This design was run with a modified .lib file in place of the original IHP SG13G2 PDK's. Gate delays, capacitances and power were changed (see the excerpt below), so these are not the results of the original IHP SG13G2. The PDK's .lef, .gds and wire RC files are unchanged.

## src/rtl/part3_mac_pipe.sv

```systemverilog
// Parametrised signed multiply-accumulate with optional product pipeline stage,
// wrap/saturate overflow handling and a per-sample accumulator load.
module part3_mac_pipe #(
    parameter int WIDTH_IN  = 8,
    parameter int WIDTH_OUT = 16,
    parameter int PIPE      = 0,
    parameter int SATURATE  = 0
) (
    input  logic                 clk,
    input  logic                 reset,
    input  logic [WIDTH_IN-1:0]  a,
    input  logic [WIDTH_IN-1:0]  b,
    input  logic                 valid_in,
    input  logic                 clear_acc,
    output logic [WIDTH_OUT-1:0] f,
    output logic                 valid_out,
    output logic                 overflow
);

    localparam int PW = 2 * WIDTH_IN;
    localparam logic [WIDTH_OUT-1:0] MAXV = {1'b0, {(WIDTH_OUT-1){1'b1}}};
    localparam logic [WIDTH_OUT-1:0] MINV = ~MAXV;

    generate
        if (WIDTH_OUT < PW) begin : g_width_check
            $error("part3_mac_pipe: WIDTH_OUT must be >= 2*WIDTH_IN");
        end
    endgenerate

    logic [WIDTH_IN-1:0] a_q, b_q;
    logic                vld0_q, clr0_q;

    always_ff @(posedge clk) begin
        if (reset) begin
            a_q    <= '0;
            b_q    <= '0;
            vld0_q <= 1'b0;
            clr0_q <= 1'b0;
        end else begin
            a_q    <= a;
            b_q    <= b;
            vld0_q <= valid_in;
            clr0_q <= clear_acc;
        end
    end

    logic signed [PW-1:0] prod_s0;
    assign prod_s0 = PW'($signed(a_q)) * PW'($signed(b_q));

    logic signed [PW-1:0] prod_acc;
    logic                 vld_acc, clr_acc;

    generate
        if (PIPE != 0) begin : g_pipe
            logic signed [PW-1:0] prod_q;
            logic                 vld1_q, clr1_q;

            always_ff @(posedge clk) begin
                if (reset) begin
                    prod_q <= '0;
                    vld1_q <= 1'b0;
                    clr1_q <= 1'b0;
                end else begin
                    prod_q <= prod_s0;
                    vld1_q <= vld0_q;
                    clr1_q <= clr0_q;
                end
            end

            assign prod_acc = prod_q;
            assign vld_acc  = vld1_q;
            assign clr_acc  = clr1_q;
        end else begin : g_nopipe
            assign prod_acc = prod_s0;
            assign vld_acc  = vld0_q;
            assign clr_acc  = clr0_q;
        end
    endgenerate

    logic [WIDTH_OUT-1:0] f_q, f_d;
    logic                 vo_q;
    logic                 ov_q, ov_d;
    logic [WIDTH_OUT-1:0] ext, sum;
    logic                 ovf;

    assign ext = WIDTH_OUT'(prod_acc);
    assign sum = f_q + ext;
    // Same-sign operands whose sum flips sign; f_q's sign tells the overflow direction.
    assign ovf = (f_q[WIDTH_OUT-1] == ext[WIDTH_OUT-1]) &&
                 (sum[WIDTH_OUT-1] != f_q[WIDTH_OUT-1]);

    always_comb begin
        f_d  = f_q;
        ov_d = ov_q;
        if (vld_acc) begin
            if (clr_acc) begin
                f_d  = ext;
                ov_d = 1'b0;
            end else begin
                ov_d = ov_q | ovf;
                if (ovf && (SATURATE != 0)) begin
                    f_d = f_q[WIDTH_OUT-1] ? MINV : MAXV;
                end else begin
                    f_d = sum;
                end
            end
        end
    end

    always_ff @(posedge clk) begin
        if (reset) begin
            f_q  <= '0;
            vo_q <= 1'b0;
            ov_q <= 1'b0;
        end else begin
            f_q  <= f_d;
            vo_q <= vld_acc;
            ov_q <= ov_d;
        end
    end

    assign f         = f_q;
    assign valid_out = vo_q;
    assign overflow  = ov_q;

endmodule

```

## config.mk

```make
export PLATFORM = ihp-sg13g2
export DESIGN_NAME = part3_mac_pipe
export DESIGN_NICKNAME = d
export VERILOG_FILES = /design/src/rtl/part3_mac_pipe.sv
export SDC_FILE = /design/constraint.sdc
export NUM_CORES = 1
export LEC_CHECK = 0
export BUFFER_PORTS_ARGS = -buffer_cell sg13g2_buf_2
export CORE_ASPECT_RATIO = 0.9
export CORE_UTILIZATION = 40
export DETAILED_ROUTE_END_ITERATION = 8
export GPL_ROUTABILITY_DRIVEN = 0
export LIB_FILES = /design/modified/sg13g2_stdcell_typ_1p20V_25C.lib
export PLACE_DENSITY = 0.68
export SETUP_SLACK_MARGIN = 0.02
export SYNTH_ARGS = -nofsm -noshare
export SYNTH_HDL_FRONTEND = slang
export SYNTH_SLANG_ARGS = --single-unit
export TNS_END_PERCENT = 30
```

## constraint.sdc

```tcl
create_clock -name clk -period 9 [get_ports clk]
set_clock_uncertainty 0.05 [all_clocks]
set_input_delay 0.45 -clock clk [delete_from_list [all_inputs] [get_ports clk]]
set_output_delay 0.45 -clock clk [all_outputs]
set_load 0.02 [all_outputs]
```

## ihp-sg13g2_excerpts/config.mk

```make
# From ihp-sg13g2/config.mk (excerpt)
# The design's config.mk overrides what is set with ?=.
export DONT_USE_CELLS += \
sg13g2_lgcp_1 \
sg13g2_sighold \
sg13g2_slgcp_1 \
sg13g2_dfrbp_2
export IO_PLACER_V ?= Metal2
export IO_PLACER_H ?= Metal3
export MIN_ROUTING_LAYER    ?= Metal2
export MAX_ROUTING_LAYER    ?= Metal5
```

## ihp-sg13g2_excerpts/tech.lef

```lef
# From ihp-sg13g2/lef/sg13g2_tech.lef (excerpt)
LAYER Metal2
  TYPE ROUTING ;
  DIRECTION VERTICAL ;
  PITCH 0.48 ;
  WIDTH 0.20 ;
END Metal2
LAYER Metal3
  TYPE ROUTING ;
  DIRECTION HORIZONTAL ;
  PITCH 0.42 ;
  WIDTH 0.20 ;
END Metal3
LAYER Metal4
  TYPE ROUTING ;
  DIRECTION VERTICAL ;
  PITCH 0.48 ;
  WIDTH 0.20 ;
END Metal4
LAYER Metal5
  TYPE ROUTING ;
  DIRECTION HORIZONTAL ;
  PITCH 0.42 ;
  WIDTH 0.20 ;
END Metal5
# From ihp-sg13g2/lef/sg13g2_stdcell.lef (excerpt)
SITE CoreSite
  CLASS CORE ;
  SIZE 0.48 BY 3.78 ;
END CoreSite
```

## ihp-sg13g2_excerpts/setRC.tcl

```tcl
# From ihp-sg13g2/setRC.tcl (excerpt)
# kohm/um and pF/um, for estimates until the routed wires are extracted.
set_layer_rc -layer Metal2 -resistance 2.53519E-03 -capacitance 1.69121E-04
set_layer_rc -layer Metal3 -resistance 1.54329E-03 -capacitance 1.82832E-04
set_layer_rc -layer Metal4 -resistance 6.31424E-04 -capacitance 1.66454E-04
set_layer_rc -layer Metal5 -resistance 6.84051E-04 -capacitance 8.57431E-05
set_wire_rc -signal -resistance 2.07259E-03 -capacitance 1.73072E-04
set_wire_rc -clock -resistance 2.48603E-03 -capacitance 1.44812E-04
```

## ihp-sg13g2_excerpts/modified/cells.lib

```liberty
/* Modified .lib (not the original IHP SG13G2 values) */
/* Excerpt of the modified library that the flow read. It holds, for a selection of cell families,
   the type with the most total area after synthesis of the first run. It also covers part of the
   worst setup path after synthesis of the first run. Some of that path's arcs have their delay
   table, with only the index points near the path's slews and loads. Of an arc's conditions, only
   those that set its delay on the path are kept. The other tables are samples, cut to their first
   index points. Everything else is left out. */
/* /design/modified/sg13g2_stdcell_typ_1p20V_25C.lib (modified) */
library (sg13g2_stdcell_typ_1p20V_25C) {
  delay_model : table_lookup;
  capacitive_load_unit (1,pf);
  leakage_power_unit : "1pW";
  time_unit : "1ns";
  voltage_unit : "1V";
  input_threshold_pct_fall : 50;
  input_threshold_pct_rise : 50;
  nom_voltage : 1.2;
  output_threshold_pct_fall : 50;
  output_threshold_pct_rise : 50;
  slew_lower_threshold_pct_fall : 20;
  slew_lower_threshold_pct_rise : 20;
  slew_upper_threshold_pct_fall : 80;
  slew_upper_threshold_pct_rise : 80;
  power_lut_template (POWER_7x7ds1) {
    variable_1 : input_transition_time;
    variable_2 : total_output_net_capacitance;
  }
  lu_table_template (TIMING_DELAY_7x7ds1) {
    variable_1 : input_net_transition;
    variable_2 : total_output_net_capacitance;
  }
  power_lut_template (passive_POWER_7x1ds1) {
    variable_1 : input_transition_time;
  }
  cell (sg13g2_a21oi_1) {
    area : 9.072;
    cell_leakage_power : 119.056;
    pin (Y) {
      direction : "output";
      function : "!((A1*A2)+B1)";
      max_capacitance : 0.3;
      timing () {
        related_pin : "A2";
        timing_sense : negative_unate;
        timing_type : combinational;
        cell_fall (TIMING_DELAY_7x7ds1) {
          index_1 ("0.0186, 0.0966");
          index_2 ("0.001, 0.0234");
          values ( \
            "0.0323575, 0.1023", \
            "0.0536686, 0.129931" \
          );
        }
      }
    }
    pin (A1) {
      direction : "input";
      capacitance : 0.0039181;
    }
    pin (A2) {
      direction : "input";
      capacitance : 0.00396434;
    }
    pin (B1) {
      direction : "input";
      capacitance : 0.00374178;
    }
  }
  cell (sg13g2_and2_1) {
    area : 9.072;
    cell_leakage_power : 138.986;
    pin (X) {
      direction : "output";
      function : "(A*B)";
      max_capacitance : 0.3;
      timing () {
        related_pin : "A";
        timing_sense : positive_unate;
        timing_type : combinational;
        cell_rise (TIMING_DELAY_7x7ds1) {
          index_1 ("0.0186, 0.0966");
          index_2 ("0.001, 0.0234, 0.039");
          values ( \
            "0.0464082, 0.0945574, 0.125149", \
            "0.068941, 0.117772, 0.14831" \
          );
        }
      }
    }
    pin (A) {
      direction : "input";
      capacitance : 0.00361044;
    }
    pin (B) {
      direction : "input";
      capacitance : 0.00360129;
    }
  }
  cell (sg13g2_buf_1) {
    area : 7.2576;
    cell_leakage_power : 104.801;
    pin (X) {
      direction : "output";
      function : "A";
      max_capacitance : 0.3;
    }
    pin (A) {
      direction : "input";
      capacitance : 0.00291977;
    }
  }
  cell (sg13g2_buf_4) {
    area : 14.5152;
    pin (X) {
      direction : "output";
      function : "A";
      max_capacitance : 1.2;
      timing () {
        related_pin : "A";
        timing_sense : positive_unate;
        timing_type : combinational;
        cell_rise (TIMING_DELAY_7x7ds1) {
          index_1 ("0.0186, 0.0966, 0.174, 0.3294");
          index_2 ("0.001, 0.0936");
          values ( \
            "0.0524384, 0.108389", \
            "0.0832959, 0.140122", \
            "0.105131, 0.163787", \
            "0.137652, 0.200279" \
          );
        }
      }
    }
    pin (A) {
      direction : "input";
      capacitance : 0.00477577;
    }
  }
  cell (sg13g2_dfrbpq_1) {
    area : 48.9888;
    cell_leakage_power : 362.466;
    pin (Q) {
      direction : "output";
      function : "IQ";
      max_capacitance : 0.3;
      timing () {
        related_pin : "CLK";
        timing_sense : non_unate;
        timing_type : rising_edge;
        cell_rise (TIMING_DELAY_7x7ds1) {
          index_1 ("0.0186, 0.0966");
          index_2 ("0.0234, 0.039");
          values ( \
            "0.197185, 0.235736", \
            "0.231135, 0.269789" \
          );
        }
      }
    }
    pin (CLK) {
      direction : "input";
      capacitance : 0.00357289;
      internal_power () {
        rise_power (passive_POWER_7x1ds1) {
          index_1 ("0.0186, 0.0966");
          values ( \
            "0.00607574, 0.00586328" \
          );
        }
      }
    }
    pin (D) {
      direction : "input";
      capacitance : 0.00183131;
    }
    pin (RESET_B) {
      direction : "input";
      capacitance : 0.00656179;
    }
    ff (IQ,IQN) {
      clear : "RESET_B'";
      clocked_on : "CLK";
      next_state : "D";
    }
  }
  cell (sg13g2_inv_1) {
    area : 5.4432;
    cell_leakage_power : 71.8236;
    pin (Y) {
      direction : "output";
      function : "!(A)";
      max_capacitance : 0.3;
    }
    pin (A) {
      direction : "input";
      capacitance : 0.00289612;
    }
  }
  cell (sg13g2_inv_2) {
    area : 7.2576;
    pin (Y) {
      direction : "output";
      function : "!(A)";
      max_capacitance : 0.6;
      timing () {
        related_pin : "A";
        timing_sense : negative_unate;
        timing_type : combinational;
        cell_fall (TIMING_DELAY_7x7ds1) {
          index_1 ("0.0966, 0.174, 0.3294");
          index_2 ("0.001, 0.0468");
          values ( \
            "0.024637, 0.0844193", \
            "0.0309328, 0.108857", \
            "0.0388316, 0.145351" \
          );
        }
      }
    }
    pin (A) {
      direction : "input";
      capacitance : 0.00573163;
    }
  }
  cell (sg13g2_mux2_1) {
    area : 18.144;
    cell_leakage_power : 201.998;
    pin (X) {
      direction : "output";
      function : "(!S*A0)+(S*A1)";
      max_capacitance : 0.3;
    }
    pin (A0) {
      direction : "input";
      capacitance : 0.00297519;
    }
    pin (A1) {
      direction : "input";
      capacitance : 0.00308653;
    }
    pin (S) {
      direction : "input";
      capacitance : 0.00540383;
    }
  }
  cell (sg13g2_mux4_1) {
    area : 38.1024;
    pin (X) {
      direction : "output";
      function : "(A0*(!S0*!S1))+(A1*(S0*!S1))+(A2*(!S0*S1))+(A3*(S0*S1))";
      max_capacitance : 0.3;
      timing () {
        related_pin : "S0";
        timing_sense : negative_unate;
        timing_type : combinational;
        when : "(A2 * !A3 * S1)";
        cell_fall (TIMING_DELAY_7x7ds1) {
          index_1 ("0.174, 0.3294, 0.6408");
          index_2 ("0.001, 0.0234");
          values ( \
            "0.290847, 0.381248", \
            "0.33247, 0.422657", \
            "0.394653, 0.48514" \
          );
        }
      }
    }
    pin (A0) {
      direction : "input";
      capacitance : 0.00297717;
    }
    pin (A1) {
      direction : "input";
      capacitance : 0.00295292;
    }
    pin (A2) {
      direction : "input";
      capacitance : 0.00297572;
    }
    pin (A3) {
      direction : "input";
      capacitance : 0.00304181;
    }
    pin (S0) {
      direction : "input";
      capacitance : 0.00882619;
    }
    pin (S1) {
      direction : "input";
      capacitance : 0.00536931;
    }
  }
  cell (sg13g2_nand2_1) {
    area : 7.2576;
    cell_leakage_power : 98.3072;
    pin (Y) {
      direction : "output";
      function : "!(A*B)";
      max_capacitance : 0.3;
    }
    pin (A) {
      direction : "input";
      capacitance : 0.00265506;
    }
    pin (B) {
      direction : "input";
      capacitance : 0.00273987;
    }
  }
  cell (sg13g2_nand2_2) {
    area : 10.8864;
    pin (Y) {
      direction : "output";
      function : "!(A*B)";
      max_capacitance : 0.6;
      timing () {
        related_pin : "A";
        timing_sense : negative_unate;
        timing_type : combinational;
        cell_fall (TIMING_DELAY_7x7ds1) {
          index_1 ("0.0966, 0.174");
          index_2 ("0.001, 0.0468");
          values ( \
            "0.0389314, 0.135908", \
            "0.0483675, 0.164674" \
          );
        }
      }
    }
    pin (A) {
      direction : "input";
      capacitance : 0.00514429;
    }
    pin (B) {
      direction : "input";
      capacitance : 0.00525608;
    }
  }
  cell (sg13g2_nor2_1) {
    area : 7.2576;
    cell_leakage_power : 59.7049;
    pin (Y) {
      direction : "output";
      function : "!(A+B)";
      max_capacitance : 0.3;
    }
    pin (A) {
      direction : "input";
      capacitance : 0.0040137;
    }
    pin (B) {
      direction : "input";
      capacitance : 0.00385316;
    }
  }
  cell (sg13g2_nor4_2) {
    area : 21.7728;
    pin (Y) {
      direction : "output";
      function : "!(A+B+C+D)";
      max_capacitance : 0.6;
      timing () {
        related_pin : "B";
        timing_sense : negative_unate;
        timing_type : combinational;
        cell_rise (TIMING_DELAY_7x7ds1) {
          index_1 ("0.0186, 0.0966");
          index_2 ("0.001, 0.0468");
          values ( \
            "0.0989539, 0.354524", \
            "0.122548, 0.379354" \
          );
        }
      }
    }
    pin (A) {
      direction : "input";
      capacitance : 0.00760172;
    }
    pin (B) {
      direction : "input";
      capacitance : 0.00754665;
    }
    pin (C) {
      direction : "input";
      capacitance : 0.00748712;
    }
    pin (D) {
      direction : "input";
      capacitance : 0.00730484;
    }
  }
  cell (sg13g2_o21ai_1) {
    area : 9.072;
    cell_leakage_power : 93.7136;
    pin (Y) {
      direction : "output";
      function : "!((A1+A2)*B1)";
      max_capacitance : 0.3;
      timing () {
        related_pin : "A2";
        timing_sense : negative_unate;
        timing_type : combinational;
        cell_rise (TIMING_DELAY_7x7ds1) {
          index_1 ("0.0186, 0.0966");
          index_2 ("0.001, 0.0234, 0.039");
          values ( \
            "0.0660867, 0.244491, 0.365822", \
            "0.0993241, 0.284751, 0.406479" \
          );
        }
      }
      internal_power () {
        related_pin : "B1";
        rise_power (POWER_7x7ds1) {
          index_1 ("0.0186, 0.0966");
          index_2 ("0.001, 0.0234");
          values ( \
            "0.00126008, 0.0016422", \
            "0.00114597, 0.00146658" \
          );
        }
      }
    }
    pin (A1) {
      direction : "input";
      capacitance : 0.00350641;
    }
    pin (A2) {
      direction : "input";
      capacitance : 0.00347422;
    }
    pin (B1) {
      direction : "input";
      capacitance : 0.00333802;
    }
  }
  cell (sg13g2_or2_1) {
    area : 9.072;
    cell_leakage_power : 164.3;
    pin (X) {
      direction : "output";
      function : "(A+B)";
      max_capacitance : 0.3;
    }
    pin (A) {
      direction : "input";
      capacitance : 0.00274031;
    }
    pin (B) {
      direction : "input";
      capacitance : 0.0025498;
    }
  }
  cell (sg13g2_or4_2) {
    area : 16.3296;
    pin (X) {
      direction : "output";
      function : "(A+B+C+D)";
      max_capacitance : 0.6;
      timing () {
        related_pin : "A";
        timing_sense : positive_unate;
        timing_type : combinational;
        cell_fall (TIMING_DELAY_7x7ds1) {
          index_1 ("0.0186, 0.0966");
          index_2 ("0.001, 0.0468, 0.078");
          values ( \
            "0.162193, 0.235924, 0.267362", \
            "0.180517, 0.254115, 0.286184" \
          );
        }
      }
    }
    pin (A) {
      direction : "input";
      capacitance : 0.00285039;
    }
    pin (B) {
      direction : "input";
      capacitance : 0.00276959;
    }
    pin (C) {
      direction : "input";
      capacitance : 0.00273449;
    }
    pin (D) {
      direction : "input";
      capacitance : 0.00263965;
    }
  }
  cell (sg13g2_tiehi) {
    area : 7.2576;
    cell_leakage_power : 41.8076;
    pin (L_HI) {
      direction : "output";
      function : "1";
    }
  }
  cell (sg13g2_xnor2_1) {
    area : 14.5152;
    cell_leakage_power : 185.029;
    pin (Y) {
      direction : "output";
      function : "!(A^B)";
      max_capacitance : 0.3;
      internal_power () {
        related_pin : "B";
        rise_power (POWER_7x7ds1) {
          index_1 ("0.0186, 0.0966");
          index_2 ("0.001, 0.0234, 0.039");
          values ( \
            "0.00628418, 0.00625806, 0.00611549", \
            "0.0060178, 0.00614234, 0.00611208" \
          );
        }
      }
    }
    pin (A) {
      direction : "input";
      capacitance : 0.00792672;
    }
    pin (B) {
      direction : "input";
      capacitance : 0.00717452;
    }
  }
  cell (sg13g2_xor2_1) {
    area : 14.5152;
    pin (X) {
      direction : "output";
      function : "(A^B)";
      max_capacitance : 0.3;
      timing () {
        related_pin : "A";
        timing_sense : non_unate;
        timing_type : combinational;
        cell_fall (TIMING_DELAY_7x7ds1) {
          index_1 ("0.0186, 0.0966, 0.174");
          index_2 ("0.001, 0.0234, 0.039");
          values ( \
            "0.0340738, 0.106995, 0.156346", \
            "0.0564445, 0.135798, 0.185472", \
            "0.0710927, 0.160675, 0.212378" \
          );
        }
      }
    }
    pin (A) {
      direction : "input";
      capacitance : 0.00810083;
    }
    pin (B) {
      direction : "input";
      capacitance : 0.00724121;
    }
  }
}
```

The following results are with the modified .lib, not the original.
### Use of the excerpt's cells after synthesis of the first run

Instances and area
* dfrbpq_1: count 36, area of all instances 1763.6 um2
* xnor2_1: count 84, area of all instances 1219.3 um2
* o21ai_1: count 108, area of all instances 979.8 um2
* nand2_1: count 119, area of all instances 863.7 um2
* nor2_1: count 71, area of all instances 515.3 um2
* a21oi_1: count 54, area of all instances 489.9 um2
* xor2_1: count 30, area of all instances 435.5 um2
* mux2_1: count 21, area of all instances 381.0 um2
* buf_1: count 38, area of all instances 275.8 um2
* and2_1: count 29, area of all instances 263.1 um2
* inv_1: count 37, area of all instances 201.4 um2
* buf_4: count 13, area of all instances 188.7 um2
* or2_1: count 16, area of all instances 145.2 um2
* nand2_2: count 4, area of all instances 43.5 um2
* mux4_1: count 1, area of all instances 38.1 um2
* nor4_2: count 1, area of all instances 21.8 um2
* or4_2: count 1, area of all instances 16.3 um2
* inv_2: count 1, area of all instances 7.3 um2
* tiehi: count 1, area of all instances 7.3 um2
* types not in the excerpt (22): count 255, area of all instances 2800.2 um2
* all cells: count 920, area of all instances 10656.5 um2

### Slew, load and delay along the worst setup path after synthesis of the first run

OpenSTA, ideal clock, no wires.

* kind: register -> register
* launch clock arrival: 0.0000 ns

Arc by arc
* dfrbpq_1: timing arc CLK->Q, transitions rise->rise, input transition 0.0000 ns, fanout 4, load capacitance 0.0310 pF, cell delay 0.2077 ns
* buf_16: timing arc A->X, transitions rise->rise, input transition 0.1187 ns, fanout 10, load capacitance 0.0403 pF, cell delay 0.0803 ns
* a22oi_1: timing arc A2->Y, transitions rise->fall, input transition 0.0211 ns, fanout 1, load capacitance 0.0034 pF, cell delay 0.0441 ns
* o21ai_1: timing arc A1->Y, transitions fall->rise, input transition 0.0350 ns, fanout 4, load capacitance 0.0182 pF, cell delay 0.2186 ns
* xnor2_1: timing arc A->Y, transitions rise->rise, input transition 0.2400 ns, fanout 2, load capacitance 0.0112 pF, cell delay 0.1391 ns
* xnor2_1: timing arc B->Y, transitions rise->rise, input transition 0.1091 ns, fanout 3, load capacitance 0.0149 pF, cell delay 0.1289 ns
* xor2_1: timing arc A->X, transitions rise->fall, input transition 0.1227 ns, fanout 3, load capacitance 0.0152 pF, cell delay 0.1137 ns
* a221oi_1: timing arc A1->Y, transitions fall->rise, input transition 0.0875 ns, fanout 1, load capacitance 0.0050 pF, cell delay 0.1242 ns
* buf_4: timing arc A->X, transitions rise->rise, input transition 0.0980 ns, fanout 6, load capacitance 0.0319 pF, cell delay 0.1026 ns
* nor4_1: timing arc A->Y, transitions rise->fall, input transition 0.0378 ns, fanout 2, load capacitance 0.0068 pF, cell delay 0.0493 ns
* or4_2: timing arc A->X, transitions fall->fall, input transition 0.0595 ns, fanout 4, load capacitance 0.0122 pF, cell delay 0.1898 ns
* o21ai_1: timing arc A2->Y, transitions fall->rise, input transition 0.0473 ns, fanout 4, load capacitance 0.0116 pF, cell delay 0.1642 ns
* (+2 left out)
* buf_4: timing arc A->X, transitions rise->rise, input transition 0.0416 ns, fanout 10, load capacitance 0.0524 pF, cell delay 0.0928 ns
* a21oi_1: timing arc A2->Y, transitions rise->fall, input transition 0.0507 ns, fanout 1, load capacitance 0.0076 pF, cell delay 0.0624 ns
* nor4_2: timing arc B->Y, transitions fall->rise, input transition 0.0528 ns, fanout 3, load capacitance 0.0118 pF, cell delay 0.1697 ns
* nand2_2: timing arc A->Y, transitions rise->fall, input transition 0.1520 ns, fanout 5, load capacitance 0.0221 pF, cell delay 0.0968 ns
* xnor2_1: timing arc A->Y, transitions fall->rise, input transition 0.0773 ns, fanout 8, load capacitance 0.0297 pF, cell delay 0.1901 ns
* inv_2: timing arc A->Y, transitions rise->fall, input transition 0.2088 ns, fanout 2, load capacitance 0.0076 pF, cell delay 0.0448 ns
* a221oi_1: timing arc A2->Y, transitions fall->rise, input transition 0.0334 ns, fanout 1, load capacitance 0.0040 pF, cell delay 0.1117 ns
* nor3_1: timing arc B->Y, transitions rise->fall, input transition 0.0887 ns, fanout 1, load capacitance 0.0033 pF, cell delay 0.0552 ns
* o21ai_1: timing arc A2->Y, transitions fall->rise, input transition 0.0339 ns, fanout 2, load capacitance 0.0160 pF, cell delay 0.1928 ns
* mux4_1: timing arc S0->X, transitions rise->fall, input transition 0.2163 ns, fanout 1, load capacitance 0.0040 pF, cell delay 0.3145 ns
* nor2_1: timing arc A->Y, transitions fall->rise, input transition 0.0499 ns, fanout 1, load capacitance 0.0040 pF, cell delay 0.0643 ns
* nor2_1: timing arc B->Y, transitions rise->fall, input transition 0.0567 ns, fanout 1, load capacitance 0.0018 pF, cell delay 0.0323 ns

* arrival time: 3.1382 ns
* required time: 8.8416 ns
* setup slack: 5.7034 ns

The following results are with the modified .lib, not the original.
==> flow_summary.json, run 1 <==
{
  "grtUsagemetal2": 0.161,
  "yosys_warnings": 1,
  "post_synth_main_area_contributors": "dfrbpq_1 (17%), xnor2_1 (11%), o21ai_1 (9.2%)",
  "setup_crit_start_kind": "flip-flop",
  "cts_num_sinks": 36,
  "drcViolationCount": 0,
  "filler_cell_count": 1695,
  "wire_per_inst_um": 19.2,
  "pins_over_their_fanout_limit": 0,
  "syn_inst": 920,
  "powerDensity_nw_per_um2": 40.8,
  "fmax_ghz": 0.245,
  "wirelength_metal2_mm": 10.6,
  "grt_overall_usage": 0.0654,
  "floorplan.die.width_um": 207,
  "area_growth_from_synthesis_to_layout_pct": 4.87,
  "nNetsFinal": 1008,
  "postCtsResizedCells": 0,
  "routed_wirelength_mm": 19.1,
  "min_period_ps": 4080,
  "floorplan.initialDensity": 0.411,
  "avg_synthesized_cell_area_sq_um": 11.6,
  "synth_largest_area_cell": "dfrbpq_1",
  "design.portCount": 38,
  "placed_area_sq_um": 10900,
  "worst_slew_pin_tran_ps": 476,
  "detailedRoute.firstPassIterationCount": 4,
  "power_uw": 456,
  "hold_violations": 0,
  "worst_skew_pair.late_latency_ps": 140,
  "final_cell_area_sq_um": 11200,
  "grtUsagemetal3": 0.104,
  "standard_cell_row_count": 40,
  "grt_use_metal4": 0.00234,
  "drv_slew": 0,
  "cts.root.buffer_cell": "buf_8",
  "ys_dominant_reg_cell": "dfrbpq_1",
  "std_cell_core_area_sq_um": 25900,
  "path_delay_family": "compound AO/OA/AOI/OAI gates",
  "setup.worst_path.end_class": "flip-flop",
  "criticalPathCategory": "reg -> reg",
  "mux_cell_area_share_after_synthesis": 0.0393,
  "die-height_um": 190,
  "final_min_period_over_clock_period": 0.454,
  "compound_gate_fraction_of_synth_area": 0.226,
  "cts.hold.buffers_added": 0,
  "dominant_combinational_cell_family_by_area_after_synthesis": "simple AND/OR/NAND/NOR gates",
  "fp.dieArea_sq_um": 39300,
  "globalRoute.busiestLayer": "Metal2",
  "peakVddDrop_mv": 1.62,
  "crit_chain": "buf_1 -> nand2_2 -> o21ai_1 -> xnor2_1 -> xnor2_1 -> xor2_1 -> a221oi_1 -> nor4_1 -> or4_2 -> o21ai_1 -> nand4_1 -> nand4_1 -> buf_1 -> a21oi_1 -> nor4_2 -> nand2_2 -> xnor2_1 -> inv_2 -> a221oi_1 -> nor3_1 -> o21ai_1 -> mux4_1 -> nor2_1 -> nor2_1",
  "metal3_wirelength_mm": 8.07,
  "status": "finished, final reports clean",
  "critPathSlowestCell": "a221oi_1",
  "post-dp-hpwl_mm": 15.6,
  "cts.reportedPaths.clkPinSlew_ps": 20,
  "arrival_ps": 4060,
  "postSynthRegisterBits": 36,
  "cts-buffers-inserted": 9,
  "final_critical_path_setup_slack_ps": 4920,
  "grt_antenna_before_repair": 0,
  "clock_tree.htree_level_count": 3,
  "ant_nets": 0,
  "io_buffers": 37,
  "worst_slew_margin_rel": 0.810,
  "post_synth_xor_area_fraction": 0.155,
  "drt_first_iter_violations": 225,
  "number_of_global_route_vias_before_repair": 5749,
  "detailroute.wirelength.metal4_um": 341,
  "timing.critical_path.fanout_max": 8,
  "n_tap_cell": 0,
  "fin_worst_hold_slack_ps": 203,
  "first_pass_grt_wire_length_mm": 31.9,
  "hold_crit_class": "reg -> reg",
  "rsz_0062_raised_after_global_routing": "false",
  "crit_path_max_incr_delay_ps": 350,
  "path_buf_inv": 3,
  "synth-simple-area-share": 0.331,
  "total_leakage_power_uw": 0.713,
  "antenna_cells_inserted": 0,
  "cts_tree": "done",
  "cap_viol_max_count": 0,
  "post_cts.repair.setup_buffers": 0,
  "dr_total_vias": 5894,
  "detail_route.vias_per_cell": 5.95,
  "worstPathRequired_ps": 8980,
  "grt.overflow.total": 0,
  "yosysUniqueCellTypes": 41,
  "preCtsSetupSlack_ps": 4930,
  "setup_viol_count_final": 0,
  "synth.yosys.seq_area_share": 0.165,
  "drive_gt1_frac": 0.0646,
  "fin_setup_tns_ps": 0,
  "mappedNetlistArea_sq_um": 10700,
  "pin_count_of_the_biggest_net_entering_global_routing": 9,
  "cts.path.max_buffers": 2,
  "yosysTopAreaCellShare": 0.165
}
[layout by cell type, fill, tap and decap left out, types with 9 or more instances in the layout]
cell type / n
a21o_1: 18
a221oi_1: 21
nand2b_1: 27
xor2_1: 30
nor2b_1: 45
a21oi_1: 54
tiehi: 36
or2_1: 16
o21ai_1: 108
mux2_1: 21
and2_1: 29
nor2_1: 71
nand4_1: 15
buf_2: 41
buf_8: 9
nor3_1: 29
inv_1: 37
nand3_1: 22
or3_1: 9
a22oi_1: 33
dfrbpq_1: 36
nand2_1: 119
xnor2_1: 84
buf_1: 48
[final cells by class]
type                    instances  area [sq um]  share of cell area
tie cells                      36           261              0.0234
flip-flops and latches         36          1760               0.158
multi-input cells             782          8010               0.717
repair buffers                 85           684              0.0612
inverters                      38           209              0.0187
clock buffers                  13           249              0.0222
[logic make-up after synthesis]
logic type	Yosys count
AND/OR/NAND/NOR	409
buffers and inverters	101
flip-flops	36
other	1
AO/OA/AOI/OAI	237
XOR/XNOR	114
multiplexers	22
[worst register-to-register path, delay by kind of cell (launching register included)]
kind | cells | stage delay [ps]
simple gates | 10 | 1120
flops | 1 | 230
mux | 1 | 320
compound gates | 6 | 1240
xor+xnor | 4 | 660
buf+inv | 3 | 350
[cell usage after synthesis, types with 18 or more instances]
library cell / count
xnor2_1: 84
nor2b_1: 45
a21oi_1: 54
nand3_1: 22
xor2_1: 30
mux2_1: 21
dfrbpq_1: 36
nor3_1: 29
and2_1: 29
buf_1: 38
nor2_1: 71
nand2b_1: 27
a21o_1: 18
o21ai_1: 108
a221oi_1: 21
a22oi_1: 33
inv_1: 37
nand2_1: 119
[power breakdown]
part	internal, uW	switching (uW)
Clock	43.6	60.6
Sequential	127	10.1
Combinational	71.4	142
[per-stage QoR]
stage | instances | utilization
CTS | 990 | 0.431
finish | 990 | 0.431
global route | 990 | 0.431
floorplan | 955 | -
global placement | 977 | 0.422
detailed placement | 977 | 0.422
[final timing paths]
kind / startpoint / end / slack [ps] / depth (start not counted)
hold reg to reg: overflow$_SDFFE_PP0P_ / overflow$_SDFFE_PP0P_ / 200 / 2
setup / recovery: a_q[2]$_SDFF_PP0_ / f[15]$_SDFFE_PP0P_ / 4920 / 24
setup reg to reg: a_q[2]$_SDFF_PP0_ / f[15]$_SDFFE_PP0P_ / 4920 / 24
hold / removal: overflow$_SDFFE_PP0P_ / overflow$_SDFFE_PP0P_ / 200 / 2
[metal layers]
layer   share of wire  vias up
Metal3           0.42       71
Metal4          0.018        0
Metal2           0.56     2558
Metal5              0        -
Metal1              -     3265
[sequential cells by signal, summed over array words and instances, names as in the netlist]
name / flops
f: 16
a_q: 8
b_q: 8
clr0_q: 1
overflow: 1
valid_out: 1
vld0_q: 1
No activity file was read; power rests on OpenSTA's default activity.
==> run 2: changes to the inputs <==
==> constraint.sdc (replaced) <==
create_clock -name clk -period 4.1 [get_ports clk]
set_clock_uncertainty 0.05 [all_clocks]
set_input_delay 0.205 -clock clk [delete_from_list [all_inputs] [get_ports clk]]
set_output_delay 0.205 -clock clk [all_outputs]
set_load 0.02 [all_outputs]
The following results are with the modified .lib, not the original.
==> flow_summary.json, run 2 (synthesis results as in run 1) <==
{
  "status": "finished, final reports clean",
  "cts.root.buffer_cell": "buf_8",
  "drive_gt1_frac": 0.0689,
  "wirelength_metal2_mm": 10.8,
  "pins_over_their_fanout_limit": 0,
  "filler_cell_count": 1681,
  "powerDensity_nw_per_um2": 89.3,
  "first_pass_grt_wire_length_mm": 33.5,
  "detailedRoute.firstPassIterationCount": 4,
  "fin_setup_tns_ps": 0,
  "setup_viol_count_final": 0,
  "standard_cell_row_count": 40,
  "drcViolationCount": 0,
  "rsz_0062_raised_after_global_routing": "false",
  "routed_wirelength_mm": 19.5,
  "criticalPathCategory": "reg -> reg",
  "metal3_wirelength_mm": 8.21,
  "setup_crit_start_kind": "flip-flop",
  "final_min_period_over_clock_period": 0.905,
  "detailroute.wirelength.metal4_um": 501,
  "stdcell_count": 1002,
  "topRoutingLayerUsed": "Metal5",
  "hold_crit_class": "in -> reg",
  "fmax_ghz": 0.270,
  "post-dp-hpwl_mm": 15.9,
  "min_period_ps": 3710,
  "number_of_flip_flops_in_the_largest_register": 16,
  "cts_num_sinks": 36,
  "cap_viol_max_count": 0,
  "fp.dieArea_sq_um": 39300,
  "std_cell_core_area_sq_um": 25900,
  "multi_input_comb_area_sq_um": 8020,
  "drt_first_iter_violations": 304,
  "detail_route.vias_per_cell": 6.01,
  "total_leakage_power_uw": 0.715,
  "cts.reportedPaths.clkPinSlew_ps": 20,
  "cts.path.max_buffers": 2,
  "grt_overall_usage": 0.0683,
  "arrival_ps": 3690,
  "timing.critical_path.mode_cell": "o21ai_1",
  "power_uw": 1010,
  "placed_cells": 981,
  "nNetsFinal": 1020,
  "design.portCount": 38,
  "n_tap_cell": 0,
  "worst_skew_pair.late_latency_ps": 130,
  "grt_antenna_before_repair": 0,
  "preCtsSetupSlack_ps": 211,
  "cts_tree": "done",
  "ant_nets": 0,
  "grt.overflow.total": 0,
  "wire_per_inst_um": 19.5,
  "floorplan.die.width_um": 207,
  "die-height_um": 190,
  "clock_tree.htree_level_count": 3,
  "pin_count_of_the_biggest_net_entering_global_routing": 9,
  "most-common-layout-cells": "nand2_1 (118), o21ai_1 (108), xnor2_1 (84)",
  "cts-buffers-inserted": 9,
  "path_delay_family": "simple AND/OR/NAND/NOR gates",
  "worst_slew_pin_tran_ps": 509,
  "dr_total_vias": 6020,
  "most_frequent_standard_cell_in_the_layout_excluding_fill_and_tap_cells": "nand2_1",
  "antenna_cells_inserted": 0,
  "drv_slew": 0,
  "final_critical_path_setup_slack_ps": 391,
  "path_buf_inv": 3,
  "peakVddDrop_mv": 1.27,
  "timing.critical_path.fanout_max": 8,
  "floorplan.initialDensity": 0.411,
  "worstPathRequired_ps": 4080,
  "ff_latch_area_sq_um": 1760,
  "critPathSlowestCell": "mux4_1",
  "crit_path_max_incr_delay_ps": 340,
  "area_growth_from_synthesis_to_layout_pct": 5.84,
  "worst_slew_margin_rel": 0.797,
  "number_of_global_route_vias_before_repair": 5939,
  "hold_violations": 0,
  "setup.worst_path.end_class": "flip-flop",
  "io_buffers": 37
}
[run 2: cell count changes in the layout (fill, tap and decap cells not counted), sizes merged]
cell	before	now
buf	98	110
[run 2: final timing paths]
kind	cells after the start	end	startpoint	slack, ps
max	26	f[15]$_SDFFE_PP0P_	a_q[2]$_SDFF_PP0_	390
max reg2reg	26	f[15]$_SDFFE_PP0P_	a_q[2]$_SDFF_PP0_	390
min	2	a_q[7]$_SDFF_PP0_	a[7]	150
min reg2reg	2	overflow$_SDFFE_PP0P_	overflow$_SDFFE_PP0P_	210
[run 2: where the power goes]
| part | switching [uW] | internal (uW) |
|---|---|---|
| combinational | 318 | 159 |
| sequential | 22.5 | 278 |
| clock | 133 | 95.8 |
[run 2: through the flow]
stage,hold WS [ps],instance area (sq um),utilization
final,149,11300,0.435
after detailed placement,205,11000,0.423
after global placement,201,11000,0.423
after CTS,127,11200,0.432
after floorplan,234,10900,-
after global routing,134,11300,0.435
[run 2: layer usage]
metal | vias up | global-route usage
Metal2 | 2614 | 0.174
Metal3 | 107 | 0.106
Metal5 | - | 0
Metal4 | 3 | 0
Metal1 | 3296 | -
[run 2: final cells by class]
cell class,instances,area share
timing repair buffer,97,0.0688
inverter,38,0.0185
multi-input combinational,782,0.711
tie,36,0.0232
clock buffer,13,0.0220
sequential,36,0.156
[run 2: worst register-to-register path, delay by kind of cell, from the launching register on]
family / cells / stage delay [ps]
AND/OR/NAND/NOR: 12 / 1310
AO/OA/AOI/OAI: 9 / 1210
buffers and inverters: 3 / 370
multiplexers: 1 / 340
flip-flops: 1 / 230
XOR/XNOR: 1 / 110
[run 2: repair_timing]
item                                    CTS  global route
resized for setup                         0             2
hold buffers                              0             0
endpoints found under the setup margin    0             3
setup buffers                             0             8
==> run 3: changes to the inputs <==
--- a/config.mk
+++ b/config.mk
@@ -5,9 +5,11 @@
 export SDC_FILE = /design/constraint.sdc
 export NUM_CORES = 1
 export LEC_CHECK = 0
+export ABC_AREA = 1
 export BUFFER_PORTS_ARGS = -buffer_cell sg13g2_buf_2
 export CORE_ASPECT_RATIO = 0.9
 export CORE_UTILIZATION = 40
+export CTS_BUF_LIST = sg13g2_buf_16
 export DETAILED_ROUTE_END_ITERATION = 8
 export GPL_ROUTABILITY_DRIVEN = 0
 export LIB_FILES = /design/modified/sg13g2_stdcell_typ_1p20V_25C.lib
The following results are with the modified .lib, not the original.
==> flow_summary.json, run 3 <==
{
  "yosysTopAreaCellShare": 0.199,
  "dominant_combinational_cell_family_by_area_after_synthesis": "simple AND/OR/NAND/NOR gates",
  "worst_skew_pair.late_latency_ps": 130,
  "synth.yosys.seq_area_share": 0.193,
  "mappedNetlistArea_sq_um": 9150,
  "first_pass_grt_wire_length_mm": 27.8,
  "multi_input_comb_area_sq_um": 6190,
  "power_uw": 997,
  "drv_slew": 0,
  "fp.dieArea_sq_um": 34700,
  "compound_gate_fraction_of_synth_area": 0.107,
  "pin_count_of_the_biggest_net_entering_global_routing": 9,
  "setup_viol_count_final": 0,
  "final_min_period_over_clock_period": 0.597,
  "number_of_flip_flops_in_the_largest_register": 16,
  "nNetsFinal": 996,
  "worst_slew_margin_rel": 0.875,
  "synth.most_common_cell": "nand2_1",
  "fmax_ghz": 0.408,
  "n_tap_cell": 0,
  "criticalPathCategory": "reg -> reg",
  "crit_path_max_incr_delay_ps": 200,
  "placed_cells": 965,
  "filler_cell_count": 1455,
  "grt_antenna_before_repair": 0,
  "post-dp-hpwl_mm": 13.8,
  "stdcell_count": 978,
  "wire_per_inst_um": 16.6,
  "timing.critical_path.mode_cell": "nand2_1",
  "ant_nets": 0,
  "postCtsResizedCells": 0,
  "antenna_cells_inserted": 0,
  "drive_gt1_frac": 0.0828,
  "path_delay_family": "simple AND/OR/NAND/NOR gates",
  "grt.overflow.total": 0,
  "rsz_0062_raised_after_global_routing": "false",
  "standard_cell_row_count": 37,
  "synth_largest_area_cell": "nand2_1",
  "hold_violations": 0,
  "total_leakage_power_uw": 0.611,
  "pins_over_their_fanout_limit": 0,
  "preCtsSetupSlack_ps": 1660,
  "worstPathRequired_ps": 4070,
  "std_cell_core_area_sq_um": 22200,
  "min_period_ps": 2450,
  "routed_wirelength_mm": 16.3,
  "yosys_warnings": 1,
  "peakVddDrop_mv": 3.57,
  "globalRoute.busiestLayer": "Metal2",
  "number_of_global_route_vias_before_repair": 5210,
  "path_buf_inv": 3,
  "synth-simple-area-share": 0.448,
  "final_critical_path_setup_slack_ps": 1650,
  "cts-buffers-inserted": 9,
  "yosysUniqueCellTypes": 30,
  "post_synth_main_area_contributors": "nand2_1 (20%), dfrbpq_1 (19%), nand3_1 (12%)",
  "design.portCount": 38,
  "final_cell_area_sq_um": 10000,
  "cts_num_sinks": 36,
  "postSynthRegisterBits": 36,
  "dr_total_vias": 5183,
  "ys_dominant_reg_cell": "dfrbpq_1",
  "synth.top_cells.by_count": "nand2_1 (251), inv_1 (167), nand3_1 (126)",
  "drcViolationCount": 0,
  "avg_synthesized_cell_area_sq_um": 10.2,
  "cap_viol_max_count": 0,
  "detail_route.vias_per_cell": 5.30,
  "hold_crit_class": "in -> reg",
  "worst_slew_pin_tran_ps": 313,
  "grtUsagemetal3": 0.116,
  "post_cts.repair.setup_buffers": 0,
  "area_growth_from_synthesis_to_layout_pct": 9.30,
  "mux_cell_area_share_after_synthesis": 0,
  "grtUsagemetal2": 0.148,
  "io_buffers": 37,
  "grt_use_metal4": 0.000641,
  "setup.worst_path.end_class": "flip-flop",
  "arrival_ps": 2420,
  "status": "finished, final reports clean",
  "critPathSlowestCell": "dfrbpq_1",
  "most_frequent_standard_cell_in_the_layout_excluding_fill_and_tap_cells": "nand2_1",
  "cts_tree": "done",
  "floorplan.initialDensity": 0.412,
  "placed_area_sq_um": 9570,
  "timing.critical_path.fanout_max": 6,
  "cts.reportedPaths.clkPinSlew_ps": 20,
  "fin_setup_tns_ps": 0,
  "drt_first_iter_violations": 245,
  "ff_latch_area_sq_um": 1760,
  "grt_overall_usage": 0.0656,
  "syn_inst": 898,
  "cts.root.buffer_cell": "buf_16",
  "most-common-layout-cells": "nand2_1 (251), inv_1 (171), nand3_1 (126)",
  "setup_crit_start_kind": "flip-flop",
  "floorplan.die.width_um": 194,
  "die-height_um": 178,
  "detailedRoute.firstPassIterationCount": 4,
  "cts.path.max_buffers": 2,
  "cts.hold.buffers_added": 0,
  "clock_tree.htree_level_count": 3,
  "powerDensity_nw_per_um2": 99.7,
  "post_synth_xor_area_fraction": 0.121
}
-- run 3: cell types whose count changed in the layout (fill, tap and decap cells not counted), moves of 38 or more --
cell     change
buf_1       -44
inv_1      +134
nand3_1    +104
nor2_1      -38
nand2_1    +133
o21ai_1     -92
-- run 3: final cells by class --
type                       instances  area share
multi-input combinational        674       0.619
tie                               36      0.0261
inverter                         169      0.0927
sequential                        36       0.176
timing repair buffer              50      0.0430
clock buffer                       9      0.0408
clock inverter                     4     0.00218
-- run 3: kinds of logic after synthesis --
kind of cell,Yosys count
AND/OR/NAND/NOR,498
flip-flops,36
XOR/XNOR,76
buffers and inverters,187
other,1
AO/OA/AOI/OAI,100
-- run 3: path summary, 6_finish.rpt --
kind	from	endpoint	cells after the start	slack, ps
worst min register to register	overflow$_SDFFE_PP0P_	overflow$_SDFFE_PP0P_	2	220
worst max register to register	b_q[7]$_SDFF_PP0_	f[15]$_SDFFE_PP0P_	34	1650
worst min-delay path	b[7]	b_q[7]$_SDFF_PP0_	3	140
worst max-delay path	b_q[7]$_SDFF_PP0_	f[15]$_SDFFE_PP0P_	34	1650
-- run 3: stage by stage --
| stage | utilization | hold slack (ps) |
|---|---|---|
| after detailed placement | 0.431 | 219 |
| after global routing | 0.450 | 118 |
| after CTS | 0.450 | 120 |
| after global placement | 0.431 | 219 |
| final | 0.450 | 141 |
| after floorplan | - | 222 |
-- run 3: worst min-delay path, cell delays in order --
cell     delay (ps)
buf_2            40
nand2_1          30
inv_1            20
-- run 3: routing by layer --
| metal | part of all wire | vias to the layer above | routed length, um |
|---|---|---|---|
| Metal2 | 0.52 | 2171 | 8440 |
| Metal5 | 0 | - | 0 |
| Metal3 | 0.46 | 68 | 7410 |
| Metal4 | 0.026 | 0 | 419 |
| Metal1 | - | 2944 | - |
-- run 3: where the power goes --
part	internal [uW]	switching [uW]	total, uW
logic	125	252	378
clock network	172	151	323
registers	277	18.5	296
total	575	422	997
